===== config.mk =====
export PLATFORM = asap7
export DESIGN_NAME = imem_loader
export DESIGN_NICKNAME = d
export VERILOG_FILES = /design/src/rtl/imem_loader_pkg.sv /design/src/rtl/imem_loader_byte_assembler.sv /design/src/rtl/imem_loader.sv
export SDC_FILE = /design/constraint.sdc
export NUM_CORES = 1
export LEC_CHECK = 0
export BUFFER_PORTS_ARGS = -buffer_cell BUFx4_ASAP7_75t_R
export CAP_MARGIN = 0
export CORE_MARGIN = 1
export CORE_UTILIZATION = 50
export CORNER = WC
export DETAILED_ROUTE_END_ITERATION = 12
export GPL_ROUTABILITY_DRIVEN = 0
export GPL_TIMING_DRIVEN = 0
export PLACE_DENSITY = 0.71
export SYNTH_ARGS = -nofsm -noshare
export SYNTH_HDL_FRONTEND = slang
export SYNTH_SLANG_ARGS = --single-unit

===== constraint.sdc =====
# times in ps, capacitances in fF
create_clock -name CLK -period 550 [get_ports CLK]
set_input_delay 55 -clock CLK [delete_from_list [all_inputs] [get_ports CLK]]
set_output_delay 55 -clock CLK [all_outputs]
set_load 0.5 [all_outputs]

===== src/rtl/imem_loader_pkg.sv =====
// imem_loader_pkg: state encoding and defaults for the instruction memory loader
package imem_loader_pkg;
  typedef enum logic [2:0] {IDLE, LEN, DATA, WRITE, CHK, DONE} state_t;
  localparam int MAX_WORDS_DEF = 64;
endpackage


===== src/rtl/imem_loader_byte_assembler.sv =====
// imem_loader_byte_assembler: little-endian word assembly with running XOR checksum
module imem_loader_byte_assembler (
  input  logic        clk,
  input  logic        rst,
  input  logic        clear,
  input  logic        en,
  input  logic [7:0]  din,
  output logic [31:0] word_next,
  output logic [7:0]  xsum,
  output logic        word_full
);
  logic [31:0] word;
  logic [1:0]  cnt;
  assign word_full = en && cnt == 2'd3;
  always_comb begin
    word_next = word;
    word_next[cnt*8 +: 8] = din;
  end
  always_ff @(posedge clk) begin
    if (rst || clear) begin
      word <= '0;
      cnt  <= '0;
      xsum <= '0;
    end else if (en) begin
      word <= word_next;
      cnt  <= cnt + 2'd1;
      xsum <= xsum ^ din;
    end
  end
endmodule


===== src/rtl/imem_loader.sv =====
// imem_loader: loads a length-prefixed, XOR-checked byte stream into instruction RAM
module imem_loader
  import imem_loader_pkg::*;
#(
  parameter int              ADDR_W    = 8,
  parameter logic [ADDR_W-1:0] BASE_ADDR = '0,
  parameter int              MAX_WORDS = MAX_WORDS_DEF
) (
  input  logic              CLK,
  input  logic              rst,
  input  logic              start,
  input  logic              in_valid,
  input  logic [7:0]        in_data,
  output logic              in_ready,
  output logic              mem_we,
  output logic [ADDR_W-1:0] mem_addr,
  output logic [31:0]       mem_wdata,
  output logic              cpu_rst,
  output logic              busy,
  output logic              done,
  output logic              err
);
  localparam int IW = $clog2(MAX_WORDS + 1);
  state_t        state;
  logic [IW-1:0] n, idx, idx_inc;
  logic          we_q, xfer, clear, en, word_full;
  logic [31:0]   word_next;
  logic [7:0]    xsum;
  assign xfer    = in_valid && in_ready;
  assign clear   = state == IDLE && start;
  assign en      = state == DATA && xfer;
  assign idx_inc = idx + IW'(1);
  // The strobe is gated so a write can never coincide with reset.
  assign mem_we  = we_q & ~rst;
  imem_loader_byte_assembler u_asm (
    .clk(CLK), .rst(rst), .clear(clear), .en(en), .din(in_data),
    .word_next(word_next), .xsum(xsum), .word_full(word_full)
  );
  always_ff @(posedge CLK) begin
    if (rst) begin
      state     <= IDLE;
      in_ready  <= 1'b0;
      we_q      <= 1'b0;
      mem_addr  <= '0;
      mem_wdata <= '0;
      cpu_rst   <= 1'b1;
      busy      <= 1'b0;
      done      <= 1'b0;
      err       <= 1'b0;
      n         <= '0;
      idx       <= '0;
    end else begin
      we_q <= 1'b0;
      done <= 1'b0;
      case (state)
        IDLE: if (start) begin
          state    <= LEN;
          in_ready <= 1'b1;
          busy     <= 1'b1;
          cpu_rst  <= 1'b1;
          err      <= 1'b0;
          idx      <= '0;
        end
        LEN: if (xfer) begin
          n <= IW'(in_data);
          if (in_data == 8'd0) state <= CHK;
          else if (32'(in_data) > MAX_WORDS) begin
            state    <= IDLE;
            err      <= 1'b1;
            in_ready <= 1'b0;
            busy     <= 1'b0;
          end else state <= DATA;
        end
        DATA: if (word_full) begin
          state     <= WRITE;
          in_ready  <= 1'b0;
          we_q      <= 1'b1;
          mem_addr  <= BASE_ADDR + ADDR_W'({idx, 2'b00});
          mem_wdata <= word_next;
        end
        WRITE: begin
          idx      <= idx_inc;
          in_ready <= 1'b1;
          state    <= idx_inc == n ? CHK : DATA;
        end
        CHK: if (xfer) begin
          in_ready <= 1'b0;
          if (in_data == xsum) begin
            state   <= DONE;
            done    <= 1'b1;
            cpu_rst <= 1'b0;
          end else begin
            state <= IDLE;
            err   <= 1'b1;
            busy  <= 1'b0;
          end
        end
        DONE: begin
          state <= IDLE;
          busy  <= 1'b0;
        end
        default: state <= IDLE;
      endcase
    end
  end
endmodule


==> flow_metrics.py, run 1 <==
metrics = {
    "finish": {
        "post-route-cell-area_um2": 79.88,
        "multi_input_area_um2": 31.33,
        "drive_above_1_share_pct": 48.45,
        "regArea_um2": 27.70,
        "nFillCells": 741,
        "nets": 618,
        "diodes": 0,
        "syn2layout_area_growth_pct": 13.53,
    },
    "clock_tree": {
        "cts.sink_count": 95,
        "clk_path_buf_depth": 2,
        "cts_setup_buffers": 0,
        "clkTransAtPathRegs_ps": 44,
        "ctsHoldBuffers": 0,
        "cts_tree": "done",
        "insertion_delay_ps": 98,
        "ctsHtreeMaxLevel": 3,
        "cts-buffers-inserted": 9,
        "cts_resized": 0,
        "cts_root_buffer": "BUFx4",
    },
    "floorplan": {
        "die_area_um2": 192.2,
        "io_pins": 58,
        "core_um2": 137.3,
        "die_w_um": 13.86,
        "dieHeight_um": 13.86,
        "rows": 43,
        "start_util_pct": 51.25,
    },
    "synth": {
        "seq_area_frac_synth_pct": 39.37,
        "syn_avg_cell_area_um2": 0.1286,
        "yosysWarnings": 1,
        "synthArstFlopShare_pct": 0,
        "ys.flop_type": "DFFHQNx1",
        "synth_cell_types": 37,
        "syn_inst": 547,
        "ys_seq_elements": 95,
        "synth_area_um2": 70.36,
    },
    "critical_path": {
        "slowest_delay_ps": 87,
        "worst_path_max_delay_cell": "DFFHQNx1",
        "cp_max_fo": 10,
        "r2r_slack_ps": 71,
        "r2r_cells": 9,
        "r2r_end": "u_asm.word[14]$_SDFFE_PP0P_",
        "cp.arrival_ps": 556,
        "endpoint_kind": "register",
        "path_common_cell": "BUFx3",
        "timing.rr.start": "state[0]$_SDFFE_PP0P_",
        "cp-start-kind": "register",
        "crit_chain": "BUFx6f > INVx2 > OR5x1 > OR3x1 > BUFx3 > BUFx3 > NAND2x1 > OA211x2 > BUFx2",
        "crit_required_ps": 628,
        "crit_type": "register to register",
    },
    "global_routing": {
        "grt_pass1_vias": 4371,
        "gr-total-overflow": 0,
        "grtUsageTotal_pct": 8.512,
        "grt_max_degree": 17,
        "grt_pass1_wl_um": 2098,
    },
    "sta": {
        "period_share_pct": 87.00,
        "setup_slack_ps": 71.49,
        "rsz0062_at_grt": "no",
        "hold_violations": 0,
        "tns_ps": 0,
        "fin_skew_ps": 7.281,
        "drv_slew": 0,
        "tightest_slew_ps": 94.68,
        "maxSlewHeadroom_pct": 70.41,
        "fmax_ghz": 2.090,
        "min_period_ps": 478.5,
        "setup_viol": 0,
    },
    "route": {
        "drcViolationCount": 0,
        "drtPass1Iterations": 4,
        "post_drt_wl_per_cell_um": 1.882,
        "viasPerCell": 6.775,
        "initialDrtViolationCount": 63,
        "drt-total-wl_um": 1312,
        "vias": 4722,
        "ant_nets": 0,
    },
    "flow_run": {
        "drv_cap": 0,
    },
    "outcome": {
        "outcome": "complete, no violations",
    },
    "placement": {
        "io_buffers": 47,
        "place_hpwl_um": 973.7,
        "dp_worst_setup_slack_ps": 78.90,
        "dpl_cell_area_um2": 77.71,
    },
    "power": {
        "powerDensity_nw_per_um2": 4558,
        "p_leak_uw": 1.264,
        "vdd_drop_max_mv": 2.779,
        "total_power_uw": 364.1,
    },
    "hold_path": {
        "min_to": "idx[2]$_SDFFE_PP0P_",
        "whs_path_depth": 3,
        "min_from": "rst",
        "hp-class": "primary input to register",
    },
}
==> worst max-delay path by stage <==
| stage | to | start | cells past startpoint | slack, ps |
|---|---|---|---|---|
| 6_report | u_asm.word[14]$_SDFFE_PP0P_ | state[0]$_SDFFE_PP0P_ | 9 | 71 |
| 5_1_grt | u_asm.word[14]$_SDFFE_PP0P_ | state[0]$_SDFFE_PP0P_ | 9 | 56 |
| 4_1_cts | u_asm.word[15]$_SDFFE_PP0P_ | state[0]$_SDFFE_PP0P_ | 9 | 72 |
| 3_5_place_dp | u_asm.word[15]$_SDFFE_PP0P_ | state[0]$_SDFFE_PP0P_ | 9 | 79 |
| 3_3_place_gp | u_asm.word[14]$_SDFFE_PP0P_ | state[0]$_SDFFE_PP0P_ | 9 | 77 |
| 2_1_floorplan | u_asm.word[14]$_SDFFE_PP0P_ | state[0]$_SDFFE_PP0P_ | 9 | 107 |
==> layout by cell type, fill, tap and decap left out, types with 3 or more instances in the layout <==
cell and n:
DFFHQNx1 95, BUFx2 72, OA211x2 62, NAND2x1 62, BUFx4 56, INVx1 51, BUFx3 28, AOI21x1 24
AO21x1 18, OR3x1 17, OA21x2 16, XNOR2x2 15, AND3x1 14, OR2x2 13, OR4x1 9, BUFx6f 8
NOR2x1 7, AND2x2 6, AOI211x1 4, OA31x2 3, XOR2x2 3, INVx3 3
==> power by group <==
group          internal (uW)  switching [uW]
combinational           42.2            47.4
sequential               169            2.75
clock                   45.3            56.5
total                    256             107
==> through the flow <==
step	hold WS [ps]	std cells	util (%)
floorplan	73.75	548	-
global placement	77.96	681	56.60
detailed placement	78.28	681	56.60
CTS	4.038	697	58.18
global route	1.688	697	58.18
finish	8.468	697	58.18
==> logic make-up (layout without fill, tap and decap cells) <==
family / after synthesis / count (layout) / synth area share, %
and+or+nand+nor: 133 / 133 / 17.20
AOI/OAI and AO/OA: 137 / 137 / 22.98
xor gates and xnor gates: 19 / 19 / 4.351
buffers and inverters: 162 / 225 / 16.04
DFF: 95 / 95 / 39.37
other: 1 / 2 / 0.06216
==> cell usage after synthesis, drive strengths merged, types with 2 or more instances <==
master / n / area, um2
AOI211: 4 / 0.6998
AND4: 2 / 0.2041
AND3: 14 / 1.225
NOR2: 7 / 0.6124
AND2: 6 / 0.5249
AO21: 18 / 1.575
AOI21: 24 / 2.799
INV: 55 / 2.493
XNOR2: 16 / 2.581
OR2: 13 / 1.137
DFFHQN: 95 / 27.70
XOR2: 3 / 0.4811
OA31: 3 / 0.6561
OA21: 16 / 1.633
OA211: 62 / 7.232
OAI21: 2 / 0.2333
OR4: 9 / 0.9185
BUF: 107 / 8.792
NAND2: 62 / 5.424
OR3: 17 / 1.487
==> sequential cells by signal (all words and copies together) (netlist names) <==
| name | flops |
|---|---|
| u_asm.xsum | 8 |
| u_asm.cnt | 2 |
| mem_wdata | 32 |
| u_asm.word | 24 |
| mem_addr | 6 |
| we_q | 1 |
| busy | 1 |
| in_ready | 1 |
| state | 3 |
| cpu_rst | 1 |
| n | 7 |
| err | 1 |
| done | 1 |
| idx | 7 |
==> per-layer routing <==
layer	global-route usage, %	vias to the layer above	wire, um
M6	0	0	0
M3	16.58	234	632
M1	-	1876	-
M4	2.277	49	100
M5	2.783	0	36
M7	0	-	0
M2	20.03	2563	542
==> final cells by class <==
class | count | share of cell area, %
sequential | 95 | 34.68
clock inverter | 4 | 0.7848
buffer | 107 | 11.01
timing repair buffer | 47 | 6.005
clock buffer | 12 | 1.935
tie | 2 | 0.1095
inverter | 55 | 3.121
tap | 86 | 3.139
multi-input combinational | 289 | 39.22
==> worst max-delay path, delay by kind of cell (launching register included) <==
family          cells  cell delay (ps)
compound gates      1               41
buf+inv             5              177
flops               1               87
simple gates        3              150
No activity file was read; power rests on OpenSTA's default activity.
==> run 2: changes to the inputs <==
--- a/config.mk
+++ b/config.mk
@@ -13,7 +13,10 @@
 export DETAILED_ROUTE_END_ITERATION = 12
 export GPL_ROUTABILITY_DRIVEN = 0
 export GPL_TIMING_DRIVEN = 0
+export HOLD_SLACK_MARGIN = 8.0
 export PLACE_DENSITY = 0.71
 export SYNTH_ARGS = -nofsm -noshare
 export SYNTH_HDL_FRONTEND = slang
+export SYNTH_HIERARCHICAL = 1
+export SYNTH_MINIMUM_KEEP_SIZE = 0
 export SYNTH_SLANG_ARGS = --single-unit
==> run 2 against run 1 <==
Non-clock buffer count grew 14. Design area grew 20%. Critical path depth increased by 4. Combinational power shrank 33%. Sequential share of layout area decreased by 3.3 points. Area after synthesis rose by 18%. Final cell count up 25%. Critical path type unchanged. Hold slack gained 21 ps. Clock skew about the same. Synthesized cell count rose by 27%.
==> flow_metrics.py, run 2 <==
metrics = {
    "hold_path": {
        "min_from": "in_valid",
        "hp-class": "primary input to register",
        "whs_path_depth": 3,
        "min_to": "done$_SDFF_PP0_",
    },
    "clock_tree": {
        "ctsHtreeMaxLevel": 3,
        "cts-buffers-inserted": 9,
        "clkTransAtPathRegs_ps": 44,
        "cts_tree": "done",
        "clk_path_buf_depth": 2,
        "insertion_delay_ps": 98,
        "cts.sink_count": 103,
        "cts_root_buffer": "BUFx4",
    },
    "route": {
        "vias": 6259,
        "ant_nets": 0,
        "post_drt_wl_per_cell_um": 1.983,
        "initialDrtViolationCount": 151,
        "drt-total-wl_um": 1729,
        "drcViolationCount": 0,
        "drtPass1Iterations": 4,
        "viasPerCell": 7.178,
    },
    "synth": {
        "synth_area_um2": 83.16,
        "ys.flop_type": "DFFHQNx1",
        "ys_seq_elements": 103,
        "yosys.area.top_type": "DFFHQNx1",
        "syn_avg_cell_area_um2": 0.1193,
        "yosysMostFrequentCell": "DFFHQNx1",
        "synth_cell_types": 40,
        "synth_top_area_share_pct": 36.12,
        "yosysWarnings": 33,
        "synthArstFlopShare_pct": 0,
        "syn_inst": 697,
        "synthTopCellsByArea": "DFFHQNx1 36%, AO21x1 8.9%, BUFx2 7.9%",
        "seq_area_frac_synth_pct": 36.12,
        "synth_commonest_cells": "103 x DFFHQNx1, 90 x BUFx2, 85 x AO21x1, 85 x INVx1, 46 x OA211x2",
    },
    "floorplan": {
        "io_pins": 58,
        "core_um2": 163.1,
        "rows": 47,
        "start_util_pct": 50.99,
        "dieHeight_um": 14.90,
        "die_area_um2": 221.9,
        "die_w_um": 14.90,
    },
    "placement": {
        "dp_worst_setup_slack_ps": -62.49,
        "dpl_cell_area_um2": 92.03,
        "io_buffers": 55,
        "place_hpwl_um": 1295,
    },
    "critical_path": {
        "r2r_cells": 13,
        "cp.arrival_ps": 614,
        "crit_type": "register to register",
        "r2r_slack_ps": 14,
        "cp-start-kind": "register",
        "endpoint_kind": "register",
        "cp_max_fo": 10,
        "crit_required_ps": 628,
        "r2r_end": "in_ready$_SDFFE_PP0P_",
        "timing.rr.start": "state[0]$_SDFFE_PP0P_",
    },
    "finish": {
        "reg.largest.list": "mem_wdata: 32 flops, u_asm/word: 32 flops, u_asm/xsum: 8 flops",
        "mostFrequentLayoutCells": "103 x DFFHQNx1, 92 x BUFx2, 85 x AO21x1",
        "mostFrequentLayoutCell": "DFFHQNx1",
        "syn2layout_area_growth_pct": 15.22,
        "post-route-cell-area_um2": 95.82,
        "diodes": 0,
        "drive_above_1_share_pct": 43.83,
        "nets": 785,
    },
    "sta": {
        "min_period_ps": 536.3,
        "tns_ps": 0,
        "maxSlewHeadroom_pct": 63.48,
        "fin_skew_ps": 7.261,
        "hold_violations": 0,
        "drv_slew": 0,
        "tightest_slew_ps": 116.9,
        "setup_slack_ps": 13.69,
        "period_share_pct": 97.51,
        "rsz0062_at_grt": "no",
        "setup_viol": 0,
        "fmax_ghz": 1.865,
    },
    "power": {
        "p_leak_uw": 1.546,
        "vdd_drop_max_mv": 1.903,
        "powerDensity_nw_per_um2": 4056,
    },
    "global_routing": {
        "grt_pass1_wl_um": 2732,
        "grtUsageTotal_pct": 9.462,
        "gr-total-overflow": 0,
        "grt_max_degree": 18,
        "grt_pass1_vias": 5619,
    },
    "flow_run": {
        "drv_cap": 0,
    },
    "outcome": {
        "outcome": "complete, no violations",
    },
}
-- run 2: worst max-delay path, cell delays in order, from the launching register on --
cell      delay (ps)
DFFHQNx1          93
BUFx6f            35
AND3x1            25
BUFx4f            37
BUFx6f            32
AND2x2            33
BUFx4f            36
NAND2x2           29
INVx3             23
BUFx6f            36
INVx2             18
AND2x2            35
OA31x2            41
OA31x2            38
-- run 2: worst max path at each step --
stage | start | endpoint | slack (ps) | depth (start not counted)
floorplan | state[1]$_SDFFE_PP0P_ | mem_addr[3]$_SDFFE_PP0P_ | 0.7 | 13
global placement | state[1]$_SDFFE_PP0P_ | mem_wdata[3]$_SDFFE_PP0P_ | -61 | 13
detailed placement | state[1]$_SDFFE_PP0P_ | mem_wdata[5]$_SDFFE_PP0P_ | -62 | 13
CTS | state[1]$_SDFFE_PP0P_ | mem_wdata[6]$_SDFFE_PP0P_ | 2 | 13
global route | state[0]$_SDFFE_PP0P_ | in_ready$_SDFFE_PP0P_ | 0.7 | 13
finish | state[0]$_SDFFE_PP0P_ | in_ready$_SDFFE_PP0P_ | 14 | 13
-- run 2: power by group --
part	leakage (uW)	switching [uW]	internal, uW
combinational	1.23	32.4	27.5
clock	0.0595	60.7	84.4
sequential	0.260	2.95	179
-- run 2: cell type report --
cell class / count / area [um2]
multi-input cells: 402 / 41.23
fillers: 899 / 67.27
tie cells: 2 / 0.08748
well taps: 94 / 2.741
repair buffers: 64 / 6.269
inverters: 87 / 3.893
plain buffers: 104 / 8.588
clock inverters: 2 / 0.1895
flip-flops and latches: 103 / 30.03
clock buffers: 14 / 2.785
-- run 2: layer usage --
layer	wire length (um)	GRT usage (%)
M2	701	22.99
M4	147	1.692
M7	0	0
M3	828	18.38
M6	0	0
M5	51	2.935
-- run 2: cell families (layout without fill, tap and decap cells) --
family	after synthesis	in the layout	share of synthesized area, %
xor+xnor	18	18	3.506
other cells	1	2	0.05259
simple gates	184	184	20.83
buf+inv	191	271	14.32
flops	103	103	36.12
compound gates	200	200	25.18
-- run 2: timing repair --
action	CTS	global route
setup endpoints to repair	41	32
gates resized for setup	3	1
setup buffers	4	4
hold buffers	0	1
hold endpoints to repair	0	1
pin swaps	1	0
-- run 2: per-stage QoR --
stage	util, %	std cells	hold slack [ps]	power, uW
after global placement	56.43	847	86.38	247.1
after global routing	58.75	872	19.82	396.9
final	58.75	872	29.48	388.6
after CTS	58.51	867	8.529	388.1
after detailed placement	56.43	847	86.97	247.9
after floorplan	-	698	75.84	235.4
